===== src/rtl/data_mem_responder.sv =====
// Fixed-latency data-memory responder for a pipelined core's MEM stage.
// Stalls the pipeline for LATENCY cycles per access and then completes the access in a one-cycle DONE state.
module data_mem_responder #(
   parameter int ADDR_WIDTH = 6,
   parameter int LATENCY    = 2
) (
   input  logic        clk,
   input  logic        rst_n,
   input  logic        mem_ren,
   input  logic        mem_wen,
   input  logic [31:0] mem_addr,
   input  logic [31:0] mem_dout,
   output logic [31:0] mem_din,
   output logic        mem_stall,
   output logic        mem_err
);

   localparam int         DEPTH    = 1 << ADDR_WIDTH;
   localparam logic [3:0] CNT_LOAD = 4'(LATENCY - 1);

   typedef enum logic [1:0] {IDLE, BUSY, DONE} state_t;

   state_t                  state;
   logic [3:0]              cnt;
   logic                    lat_wr;
   logic [31:0]             lat_addr;
   logic [31:0]             lat_data;
   logic [31:0]             ram [DEPTH];

   logic                    one_op;
   logic                    aligned;
   logic                    req_ok;
   logic                    req_bad;
   logic                    finish;
   logic                    acc_wr;
   logic [31:0]             acc_addr;
   logic [31:0]             acc_data;
   logic                    acc_oor;
   logic [ADDR_WIDTH-1:0]   acc_idx;

   // Requests are qualified by rst_n so nothing stalls or completes while reset is held.
   always_comb begin
      one_op   = mem_ren ^ mem_wen;
      aligned  = (mem_addr[1:0] == 2'b00);
      req_ok   = rst_n && (state == IDLE) && one_op && aligned;
      req_bad  = rst_n && (state == IDLE) && (mem_ren || mem_wen) && !(one_op && aligned);
      finish   = (req_ok && (LATENCY == 1)) || (rst_n && (state == BUSY) && (cnt == 4'd1));
      mem_stall = req_ok || (state == BUSY);
   end

   // With LATENCY==1 the access completes on the same edge that would latch it, so use live inputs.
   always_comb begin
      acc_wr   = (state == IDLE) ? mem_wen  : lat_wr;
      acc_addr = (state == IDLE) ? mem_addr : lat_addr;
      acc_data = (state == IDLE) ? mem_dout : lat_data;
      acc_oor  = (acc_addr >> (ADDR_WIDTH + 2)) != 32'd0;
      acc_idx  = acc_addr[ADDR_WIDTH+1:2];
   end

   always_ff @(posedge clk or negedge rst_n) begin
      if (!rst_n) begin
         state    <= IDLE;
         cnt      <= 4'd0;
         lat_wr   <= 1'b0;
         lat_addr <= 32'd0;
         lat_data <= 32'd0;
         mem_din  <= 32'd0;
         mem_err  <= 1'b0;
      end else begin
         mem_err <= req_bad;
         if (finish && !acc_wr) begin
            mem_din <= acc_oor ? 32'd0 : ram[acc_idx];
         end
         case (state)
            IDLE: begin
               if (req_ok) begin
                  lat_wr   <= mem_wen;
                  lat_addr <= mem_addr;
                  lat_data <= mem_dout;
                  cnt      <= CNT_LOAD;
                  state    <= (LATENCY == 1) ? DONE : BUSY;
               end
            end
            BUSY: begin
               cnt <= cnt - 4'd1;
               if (cnt == 4'd1) begin
                  state <= DONE;
               end
            end
            DONE:    state <= IDLE;
            default: state <= IDLE;
         endcase
      end
   end

   // Storage is deliberately outside the reset domain so contents survive rst_n.
   always_ff @(posedge clk) begin
      if (finish && acc_wr && !acc_oor) begin
         ram[acc_idx] <= acc_data;
      end
   end

endmodule


===== config.mk =====
export PLATFORM = asap7
export DESIGN_NAME = data_mem_responder
export DESIGN_NICKNAME = d
export VERILOG_FILES = /design/src/rtl/data_mem_responder.sv
export SDC_FILE = /design/constraint.sdc
export NUM_CORES = 2
export LEC_CHECK = 0
export BUFFER_PORTS_ARGS = -buffer_cell BUFx2_ASAP7_75t_R
export CORE_ASPECT_RATIO = 0.7
export CORE_UTILIZATION = 35
export CORNER = WC
export DETAILED_ROUTE_END_ITERATION = 16
export PLACE_DENSITY = 0.52
export SKIP_CTS_REPAIR_TIMING = 1
export SYNTH_ARGS = -nofsm -noshare
export SYNTH_HDL_FRONTEND = slang
export SYNTH_SLANG_ARGS = --single-unit

===== constraint.sdc =====
# times in ps, capacitances in fF
create_clock -name clk -period 1330 [get_ports clk]
set_input_delay 66.5 -clock clk [delete_from_list [all_inputs] [get_ports clk]]
set_output_delay 66.5 -clock clk [all_outputs]
set_load 1 [all_outputs]

===== asap7_excerpts/config.mk =====
# From asap7/config.mk (excerpt)
# The design's config.mk overrides what is set with ?=.
export DONT_USE_CELLS          = *x1p*_ASAP7* *xp*_ASAP7*
export DONT_USE_CELLS          += SDF* ICG*
export IO_PLACER_H             ?= M4
export IO_PLACER_V             ?= M5
export PLACE_DENSITY ?= 0.60
export MIN_ROUTING_LAYER       ?= M2
export MIN_CLK_ROUTING_LAYER   ?= M4
export MAX_ROUTING_LAYER       ?= M7

===== asap7_excerpts/tech.lef =====
# From asap7/lef/asap7_tech_1x_201209.lef (excerpt)
LAYER M1
  TYPE ROUTING ;
  DIRECTION VERTICAL ;
  PITCH 0.036 ;
  WIDTH 0.018 ;
END M1
LAYER M2
  TYPE ROUTING ;
  DIRECTION HORIZONTAL ;
  WIDTH 0.018 ;
  PITCH 0.045 0.036 ;
END M2
LAYER M3
  TYPE ROUTING ;
  DIRECTION VERTICAL ;
  PITCH 0.036 ;
  WIDTH 0.018 ;
END M3
LAYER M4
  TYPE ROUTING ;
  DIRECTION HORIZONTAL ;
  PITCH 0.048 ;
  WIDTH 0.024 ;
END M4
LAYER M5
  TYPE ROUTING ;
  DIRECTION VERTICAL ;
  PITCH 0.048 ;
  WIDTH 0.024 ;
END M5
LAYER M6
  TYPE ROUTING ;
  DIRECTION HORIZONTAL ;
  PITCH 0.064 ;
  WIDTH 0.032 ;
END M6
LAYER M7
  TYPE ROUTING ;
  DIRECTION VERTICAL ;
  PITCH 0.064 ;
  WIDTH 0.032 ;
  TYPE ROUTING ;
  DIRECTION VERTICAL ;
END M7
# From asap7/lef/asap7sc7p5t_28_R_1x_220121a.lef (excerpt)
SITE asap7sc7p5t
  CLASS CORE ;
  SIZE 0.054 BY 0.270 ;
END asap7sc7p5t

===== asap7_excerpts/setRC.tcl =====
# From asap7/setRC.tcl (excerpt)
# kohm/um and fF/um, for estimates until the routed wires are extracted.
set_layer_rc -layer M2 -resistance 4.62311E-02 -capacitance 1.84542E-01
set_layer_rc -layer M3 -resistance 3.63251E-02 -capacitance 1.53955E-01
set_layer_rc -layer M4 -resistance 2.03083E-02 -capacitance 1.89434E-01
set_layer_rc -layer M5 -resistance 1.93005E-02 -capacitance 1.71593E-01
set_layer_rc -layer M6 -resistance 1.18619E-02 -capacitance 1.76146E-01
set_layer_rc -layer M7 -resistance 1.25311E-02 -capacitance 1.47030E-01
set_wire_rc -signal -resistance 3.23151E-02 -capacitance 1.73323E-01
set_wire_rc -clock -resistance 5.13971E-02 -capacitance 1.44549E-01

===== asap7_excerpts/cells.lib =====
/* Parts of the Liberty data used for synthesis and timing (excerpt, values as in the source). It
   holds, for a selection of cell families, the type with the most instances after synthesis. Some
   cells of the worst setup path after layout are included. Delay tables are given for some arcs of
   that path, cut to the rows and columns near its slews and loads. Of an arc's conditions, only
   those that set its delay on the path are kept. All files have the units and conditions of the
   first. Other cells, attributes and tables are omitted. */
/* asap7/lib/NLDM/asap7sc7p5t_AO_RVT_SS_nldm_211120.lib.gz */
library (asap7sc7p5t_AO_RVT_SS_nldm_211120) {
  delay_model : table_lookup;
  capacitive_load_unit (1,ff);
  leakage_power_unit : "1pW";
  time_unit : "1ps";
  voltage_unit : "1V";
  nom_temperature : 100;
  nom_voltage : 0.63;
  operating_conditions (PVT_0P63V_100C) {
    process : 1;
    temperature : 100;
    voltage : 0.63;
  }
  lu_table_template (delay_template_7x7_x1) {
    variable_1 : input_net_transition;
    variable_2 : total_output_net_capacitance;
  }
  cell (AO21x1_ASAP7_75t_R) {
    area : 0.08748;
    pin (Y) {
      direction : output;
      function : "(A1 * A2) + (B)";
      timing () {
        related_pin : "A2";
        timing_sense : positive_unate;
        timing_type : combinational;
        cell_fall (delay_template_7x7_x1) {
          index_1 ("10, 20, 40");
          index_2 ("0.72, 1.44");
          values ( \
            "29.8134, 34.3991", \
            "32.7014, 37.2763", \
            "38.4522, 42.9665" \
          );
        }
      }
    }
    pin (A1) {
      direction : input;
      capacitance : 0.514506;
      rise_capacitance : 0.514506;
      fall_capacitance : 0.50706;
    }
    pin (A2) {
      direction : input;
      capacitance : 0.528252;
      rise_capacitance : 0.528014;
      fall_capacitance : 0.528252;
    }
    pin (B) {
      direction : input;
      capacitance : 0.529141;
      rise_capacitance : 0.525341;
      fall_capacitance : 0.529141;
    }
  }
}
/* asap7/lib/NLDM/asap7sc7p5t_INVBUF_RVT_SS_nldm_220122.lib.gz */
library (asap7sc7p5t_INVBUF_RVT_SS_nldm_211120) {
  lu_table_template (delay_template_7x7_x1) {
    variable_1 : input_net_transition;
    variable_2 : total_output_net_capacitance;
  }
  cell (BUFx2_ASAP7_75t_R) {
    area : 0.0729;
    pin (Y) {
      direction : output;
      function : "A";
      timing () {
        related_pin : "A";
        timing_sense : positive_unate;
        timing_type : combinational;
        cell_rise (delay_template_7x7_x1) {
          index_1 ("160, 320");
          index_2 ("11.52, 23.04, 46.08, 92.16");
          values ( \
            "95.437, 132.318, 205.994, 353.48", \
            "115.442, 152.355, 226.391, 373.977" \
          );
        }
      }
    }
    pin (A) {
      direction : input;
      capacitance : 0.5065;
      rise_capacitance : 0.5065;
      fall_capacitance : 0.506375;
    }
  }
}
/* asap7/lib/NLDM/asap7sc7p5t_OA_RVT_SS_nldm_211120.lib.gz */
library (asap7sc7p5t_OA_RVT_SS_nldm_211120) {
  lu_table_template (delay_template_7x7_x1) {
    variable_1 : input_net_transition;
    variable_2 : total_output_net_capacitance;
  }
  cell (OA21x2_ASAP7_75t_R) {
    area : 0.10206;
    leakage_power () {
      value : 2495.68;
    }
    pin (Y) {
      direction : output;
      function : "(A1 * B) + (A2 * B)";
    }
    pin (A1) {
      direction : input;
      capacitance : 0.513005;
      rise_capacitance : 0.508331;
      fall_capacitance : 0.513005;
    }
    pin (A2) {
      direction : input;
      capacitance : 0.542924;
      rise_capacitance : 0.542924;
      fall_capacitance : 0.542145;
    }
    pin (B) {
      direction : input;
      capacitance : 0.531608;
      rise_capacitance : 0.531608;
      fall_capacitance : 0.525547;
    }
  }
  cell (OAI22x1_ASAP7_75t_R) {
    area : 0.1458;
    pin (Y) {
      direction : output;
      function : "(!A1 * !A2) + (!B1 * !B2)";
      timing () {
        related_pin : "A2";
        timing_sense : negative_unate;
        timing_type : combinational;
        when : "(!A1 * B1 * !B2)";
        cell_fall (delay_template_7x7_x1) {
          index_1 ("20, 40");
          index_2 ("2.88, 5.76, 11.52");
          values ( \
            "26.9988, 39.6578, 64.7496", \
            "34.0583, 46.6751, 71.5961" \
          );
        }
      }
    }
    pin (A1) {
      direction : input;
      capacitance : 0.986373;
      rise_capacitance : 0.978498;
      fall_capacitance : 0.986373;
    }
    pin (A2) {
      direction : input;
      capacitance : 1.12479;
      rise_capacitance : 1.12479;
      fall_capacitance : 1.12278;
    }
    pin (B1) {
      direction : input;
      capacitance : 0.900174;
      rise_capacitance : 0.900174;
      fall_capacitance : 0.897666;
    }
    pin (B2) {
      direction : input;
      capacitance : 1.03847;
      rise_capacitance : 1.03847;
      fall_capacitance : 1.02743;
    }
  }
}
/* asap7/lib/NLDM/asap7sc7p5t_SEQ_RVT_SS_nldm_220123.lib */
library (asap7sc7p5t_SEQ_RVT_SS_nldm_220123) {
  lu_table_template (delay_template_7x7) {
    variable_1 : input_net_transition;
    variable_2 : total_output_net_capacitance;
  }
  cell (DFFASRHQNx1_ASAP7_75t_R) {
    area : 0.37908;
    pin (QN) {
      direction : output;
      function : "IQN";
      timing () {
        related_pin : "CLK";
        timing_sense : non_unate;
        timing_type : rising_edge;
        cell_fall (delay_template_7x7) {
          index_1 ("10, 20, 40, 80");
          index_2 ("2.88, 5.76, 11.52");
          values ( \
            "105.75, 126.286, 158.988", \
            "109.433, 129.978, 162.66", \
            "116.347, 136.878, 169.595", \
            "127.4, 147.952, 180.674" \
          );
        }
      }
    }
    pin (CLK) {
      direction : input;
      capacitance : 0.433982;
      rise_capacitance : 0.433982;
      fall_capacitance : 0.433396;
    }
    pin (D) {
      direction : input;
      capacitance : 0.527811;
      rise_capacitance : 0.527811;
      fall_capacitance : 0.521693;
    }
    pin (RESETN) {
      direction : input;
      capacitance : 0.704025;
      rise_capacitance : 0.704025;
      fall_capacitance : 0.701066;
    }
    pin (SETN) {
      direction : input;
      capacitance : 1.02641;
      rise_capacitance : 1.02641;
      fall_capacitance : 1.0259;
    }
    ff (IQN,IQNN) {
      clear : "!SETN";
      clocked_on : "CLK";
      next_state : "!D";
      preset : "!RESETN";
    }
  }
  cell (DFFHQNx1_ASAP7_75t_R) {
    area : 0.2916;
    leakage_power () {
      value : 3148.24;
    }
    pin (QN) {
      direction : output;
      function : "IQN";
    }
    pin (CLK) {
      direction : input;
      capacitance : 0.446638;
      rise_capacitance : 0.446567;
      fall_capacitance : 0.446638;
    }
    pin (D) {
      direction : input;
      capacitance : 0.524726;
      rise_capacitance : 0.524726;
      fall_capacitance : 0.518657;
    }
    ff (IQN,IQNN) {
      clocked_on : "CLK";
      next_state : "!D";
    }
  }
}
/* asap7/lib/NLDM/asap7sc7p5t_SIMPLE_RVT_SS_nldm_211120.lib.gz */
library (asap7sc7p5t_SIMPLE_RVT_SS_nldm_211120) {
  lu_table_template (delay_template_7x7_x1) {
    variable_1 : input_net_transition;
    variable_2 : total_output_net_capacitance;
  }
  cell (AND4x1_ASAP7_75t_R) {
    area : 0.10206;
    pin (Y) {
      direction : output;
      function : "(A * B * C * D)";
      timing () {
        related_pin : "D";
        timing_sense : positive_unate;
        timing_type : combinational;
        cell_rise (delay_template_7x7_x1) {
          index_1 ("20, 40, 80");
          index_2 ("0.72, 1.44");
          values ( \
            "46.4281, 52.9465", \
            "49.7909, 56.275", \
            "55.1889, 61.8948" \
          );
        }
      }
    }
    pin (A) {
      direction : input;
      capacitance : 0.553061;
      rise_capacitance : 0.552403;
      fall_capacitance : 0.553061;
    }
    pin (B) {
      direction : input;
      capacitance : 0.510941;
      rise_capacitance : 0.510941;
      fall_capacitance : 0.502132;
    }
    pin (C) {
      direction : input;
      capacitance : 0.507309;
      rise_capacitance : 0.507309;
      fall_capacitance : 0.496968;
    }
    pin (D) {
      direction : input;
      capacitance : 0.526481;
      rise_capacitance : 0.526481;
      fall_capacitance : 0.514802;
    }
  }
  cell (NAND2x1_ASAP7_75t_R) {
    area : 0.08748;
    leakage_power () {
      value : 1019.9;
    }
    pin (Y) {
      direction : output;
      function : "(!A) + (!B)";
    }
    pin (A) {
      direction : input;
      capacitance : 0.924899;
      rise_capacitance : 0.924899;
      fall_capacitance : 0.89242;
    }
    pin (B) {
      direction : input;
      capacitance : 0.924444;
      rise_capacitance : 0.924352;
      fall_capacitance : 0.924444;
    }
  }
  cell (OR4x1_ASAP7_75t_R) {
    area : 0.10206;
    pin (Y) {
      direction : output;
      function : "(A) + (B) + (C) + (D)";
      timing () {
        related_pin : "D";
        timing_sense : positive_unate;
        timing_type : combinational;
        cell_fall (delay_template_7x7_x1) {
          index_1 ("80, 160");
          index_2 ("0.72, 1.44");
          values ( \
            "68.3739, 74.7798", \
            "75.2236, 81.9544" \
          );
        }
      }
    }
    pin (A) {
      direction : input;
      capacitance : 0.553988;
      rise_capacitance : 0.553988;
      fall_capacitance : 0.55117;
    }
    pin (B) {
      direction : input;
      capacitance : 0.50988;
      rise_capacitance : 0.503481;
      fall_capacitance : 0.50988;
    }
    pin (C) {
      direction : input;
      capacitance : 0.505853;
      rise_capacitance : 0.497947;
      fall_capacitance : 0.505853;
    }
    pin (D) {
      direction : input;
      capacitance : 0.524946;
      rise_capacitance : 0.515291;
      fall_capacitance : 0.524946;
    }
  }
}

# After elaboration in Yosys (flattened, before gate mapping)
# Memories as Yosys holds them, arrays and structs flattened.
# Cells that the tools add are included.
# Widths: inputs -> output; s select.
# word_totals
ram_bits,2048
reg_bits,104
in_bits,68
n_memories,1
word_cells,48
# classes
eq_ne,4
n_mux,11
n_reduce_logical,23
bitwise,1
n_addsub,1
# mem_list
memory,words,width,rd,rd_clocked_by_memory_dff,write_ports,line,text
ram,64,32,1,0,1,28,logic [31:0] ram [DEPTH];
# op_table
cell,count
$mux 32,3
$reduce_bool 32->1,1
$logic_and 1x1->1,11
$pmux 4 s2,1
$reduce_and 2->1,3
$eq 4x1->1 const B,1
$logic_not 2->1,2
$mux 2,2
$mux 4,1
$pmux 2 s2,1
$sub 4x1->4 const B,1
$logic_not 1->1,3
$mux 1,3
$eq 2x1->1 const B,1
$logic_or 1x1->1,2
$ne 2x1->1 const B,1
$ne 2x2->1 const B,1
$reduce_bool 2->1,1
$xor 1x1->1,1

# Logic depth before layout (Yosys ltp)
# depth
ltp_word,7
depth_mapped,12
ltp_nobuf,7

# Least setup slack after synthesis
# No wires, ideal clock.
# synth_path
path_kind,flip-flop to flip-flop
from,register state[1]
to,memory ram[20][18]
n_path_buf,4
required_time_ps,1301.7
arrival_ps,558.1
slack_ps,743.6
stages_incl_launch_ff,12
cell_sequence,DFFASRHQNx1 -> AND2x4 -> BUFx6f -> BUFx2 -> OAI21x1 -> OA21x2 -> AND5x2 -> BUFx6f -> NAND2x2 -> BUFx4f -> NAND2x1 -> OA21x2
# synth_via
elab_chain_len,7
word_cells_on_any_way,13
# synth_lines
item,line,text
from (decl),23,state_t state;
from (signal assigned),81,state <= (LATENCY == 1) ? DONE : BUSY;
$logic_not 2->1 / $eq 2x1->1 (equally long branches),-,
$mux 32 / $logic_and 1x1->1 (equally long branches),"54, 47",
$reduce_bool 32->1 / $logic_and 1x1->1 (equally long branches),"56, 47",
$logic_not 1->1 / $logic_and 1x1->1 (equally long branches),98,if (finish && acc_wr && !acc_oor) begin
$logic_and 1x1->1,98,
$mux 1,98,
$mux 1 (implied by the code),99,ram[acc_idx] <= acc_data;
to (decl),28,
# Several ways; a longest one is shown, not always the timed one.

# Worst setup path in the final report
# layout_path
from,register state[1]
to,register mem_din[9]
# layout_via
elab_chain_len,4
word_cells_on_any_way,11
# layout_lines
item,line,text
$logic_not 2->1 / $eq 2x1->1 (equally long branches),"53, 54, 47",
"$mux 32, or another cell as far along",54,acc_addr = (state == IDLE) ? mem_addr : lat_addr;
"$mem_v2 64x32, or another cell as far along",-,
$mux 32 / $logic_and 1x1->1 (equally long branches),"72, 71",
to (signal assigned),72,mem_din <= acc_oor ? 32'd0 : ram[acc_idx];
to (decl),13,"output logic [31:0] mem_din,"
# Several ways; a longest one is shown, not always the timed one.
# A chain may end at the register's enable or synchronous reset.

# The excerpt's cells in the synthesized netlist
# synth_cells_by_type
cell_type,count,area_um2
NAND2x1,2059,180.121
OA21x2,2050,209.223
DFFHQNx1,2048,597.197
BUFx2,1308,95.353
AO21x1,903,78.994
OR4x1,294,30.006
AND4x1,271,27.658
OAI22x1,128,18.662
DFFASRHQNx1,102,38.666
types not in the excerpt (29),4677,494.495
all cells,13840,1770.376

# Cell delays on the worst setup path of the routed design
# With extracted wires. A load is pins plus wire; the timer also models wire resistance, so a delay can differ from the table's value at that load.
# layout_launch
path_kind,flip-flop to flip-flop
launch_clk_at_ps,159.7
# layout_path_arcs
cell_type,arc,edges,input_wire_delay_ps,input_slew_ps,load_cap_fF,arc_delay_ps
DFFASRHQNx1,CLK -> QN,rise -> fall,0.0,23.1,5.84,131.4
NAND2x2,A -> Y,fall -> rise,0.4,89.2,14.88,88.5
BUFx5,A -> Y,rise -> rise,3.0,129.8,58.53,111.7
BUFx5,A -> Y,rise -> rise,46.1,240.4,50.38,141.4
BUFx2,A -> Y,rise -> rise,20.9,176.9,30.30,150.3
AND3x1,C -> Y,rise -> rise,14.0,242.6,0.59,62.3
OR4x1,D -> Y,rise -> rise,0.0,23.6,0.87,28.8
AND4x1,D -> Y,rise -> rise,0.1,22.0,1.21,51.1
OAI22x1,A2 -> Y,rise -> fall,0.1,29.6,6.46,44.2
OR4x1,D -> Y,fall -> fall,5.0,120.5,0.63,71.0
AO21x1,A2 -> Y,fall -> fall,0.0,22.9,0.60,32.8
# layout_path_end
arrival_ps,1162.8
required_time_ps,1479.1
slack_ps,316.3

==> metrics <==
Max Transition Viols Final=18; RD Place Congestion=0.567; top-area cell type share of the netlist area=33.7%; Crit Path Max Fanout=80; Synth cell types=38; failing checks=max-slew violations; WP data arrival=1163 ps; nets@finish=around 13,000; Clock Path Buffers=3; Fin Hold WS=11.5 ps; RSZ-0062 raised after global routing=false; grt ovf=0; P&R area growth vs syn=1.65%; WS Path Type=register to register; Cells after Synth=about 14,000; Clock Sinks=2,150; top cells by area, synth=DFFHQNx1 (34%), OA21x2 (12%), NAND2x1 (10%), OA211x2 (6.7%), AO221x1 (6.3%); CTS Root Cell=BUFx16f; worst-margin pin slew=332 ps; status=finished, violations left; Clock Skews=25.3 ps; drt first pass iters=5; Die Ht=a little over 60 µm; post-route minimum period=1014 ps; Starting Density=35.1%; Worst-Skew Late Latency=between 150 and 200 ps; total of max-cap violations=0; cts bufs inserted=119; CP Capture Type=register; sequential fraction of the synthesis area=35.9%; routed len/inst=roughly 3.9 µm; Place WS=371 ps; # port buffers=roughly 100; slowest stage delay, CP=150 ps; cell leakage power=25,600 nW; dpl hpwl=31,400 µm; critical path, cell by cell=NAND2x2 -> BUFx5 -> BUFx5 -> BUFx2 -> AND3x1 -> OR4x1 -> AND4x1 -> OAI22x1 -> OR4x1 -> AO21x1; final hold viol count=0; Rows=220; Req. time, crit path=1479 ps; DR DRC count=0; setup ws final=316 ps; CP top delay family=buffers and inverters; Power Total=5.16 mW; first-pass GRT wire length=76,100 µm; Fmax=986 MHz; die area=5350 µm²; most frequent cells in the layout=NAND2x1 (2,059), OA21x2 (2,050), DFFHQNx1 (2,048); Buf/Inv on CP=3; Tcrit/Tclk final=76.2%; fin cells=about 14,000; worst hold path class=input port to asynchronous set/reset pin; Mapped Area=1770 µm²; # diodes=0; commonest non-fill, non-tap cell in the layout=NAND2x1; Yosys top cell by area=DFFHQNx1; placeable core area=5050 µm²; Vias=around 140k; Routed Antenna Nets=0; vias per inst=9.69; largest net degree at the start of global routing=99; Filler cells=23,083; share of cells above drive strength 1=between 40% and 50%; average size of a mapped cell=0.128 µm²; final setup fails=0; H-tree levels=3; pwr/cell area=between 2000 and 3000 nW/µm²; Routed WL=55,000 µm; R2R Setup Slk=roughly 320 ps; Slew HR=-3.79%; clk slew on worst S/H paths=23 ps; Overall Global Routing Usage=11.7%; Yosys reg bits=approximately 2,200; CP startpoint kind=register; Crit-path slowest cell=BUFx2; placed cell count=around 14,000; Max VDD drop=1.81 mV; vias in the first global route=110,419; IO Count=102; TNS Setup=0 ps; DR iter-0 viols=approximately 3,900; Die Span X=87.0 µm; CTS tree=done; Syn. warnings=1
## cells in the mapped netlist
master and instances:
AOI21x1 2, BUFx6f 93, NOR3x1 1, XOR2x2 1, AO32x1 1, AO21x1 903
OA21x2 2050, AND4x1 271, AND3x1 524, TIEHIx1 1, OR3x1 7, OR3x2 2
AO221x1 768, INVx3 1, AO31x2 1, BUFx10 1, AND2x2 779, BUFx3 116
BUFx2 1308, AND5x2 3, AND5x1 3, MAJx2 1, XNOR2x2 1, DFFASRHQNx1 102
BUFx4f 68, OR2x2 1029, OR4x1 294, INVx2 1, OAI22x1 128, AND2x4 1
NAND2x1 2059, INVx1 46, NAND2x2 66, DFFHQNx1 2048, NOR2x1 133, OAI21x1 2
AOI211x1 1, OA211x2 1024
## report_power, final
group | leakage [nW] | internal (mW) | total [mW] | switching, mW
combinational | 16900 | 0.689 | 2.09 | 1.39
sequential | 7100 | 1.56 | 1.61 | 0.0420
clock | 1520 | 0.886 | 1.46 | 0.573
## logic make-up after synthesis
group	count (synthesis)	share of synthesized area (%)
adders and majority gates	1	0.00741
other	1	0.00247
AOI/OAI and AO/OA	4880	30.5
and+or+nand+nor	5172	26.3
buffers and inverters	1634	7.31
xor gates and xnor gates	2	0.0181
DFF	2150	35.9
## state kept, by name, indices dropped and copies added, names as in the netlist
register	count
state	2
lat_addr	30
lat_data	32
lat_wr	1
cnt	4
mem_err	1
ram	2048
mem_din	32
## layer usage
metal  GRT usage [%]  vias up  wire length, µm
M6                 0        0                0
M5             0.912        2              604
M7                 0        -                0
M1                 -    47727                -
M4              3.21      441             5630
M2              30.9    79255            24300
M3              22.0     8267            24500
## path summary, 6_finish.rpt
path                                   start      endpoint  depth (start not counted)
worst max-delay path                state[1]    mem_din[9]                         10
worst min-delay path                   rst_n  lat_addr[23]                          4
worst max register to register      state[1]    mem_din[9]                         10
worst min register to register   ram[58][10]   ram[58][10]                          2
max in group asynchronous              rst_n   mem_din[19]                          6
min in group clk                mem_addr[18]  lat_addr[18]                          5
## metrics by stage
step                utilization [%]  instance area [µm²]
finish                         35.7                 1800
global route                   35.7                 1800
CTS                            35.4                 1780
detailed placement             34.0                 1710
global placement               34.0                 1710
floorplan                         -                 1770
## area by class of cell
cell class	instances	area (µm²)	share of cell area [%]
inverters	48	2.32	0.129
flip-flops and latches	2150	636	35.3
clock buffers	184	66.1	3.67
well taps	773	22.5	1.25
repair buffers	660	59.1	3.28
clock inverters	36	3.67	0.204
tie cells	102	4.46	0.248
multi-input cells	10055	1010	55.9
## worst register-to-register path: stages, from the launching register on
cell and delay, ps:
DFFASRHQNx1 131, NAND2x2 89, BUFx5 115, BUFx5 187, BUFx2 171, AND3x1 76, OR4x1 29, AND4x1 51
OAI22x1 44, OR4x1 76, AO21x1 33
Note: power is estimated with default switching activity, not from simulation.
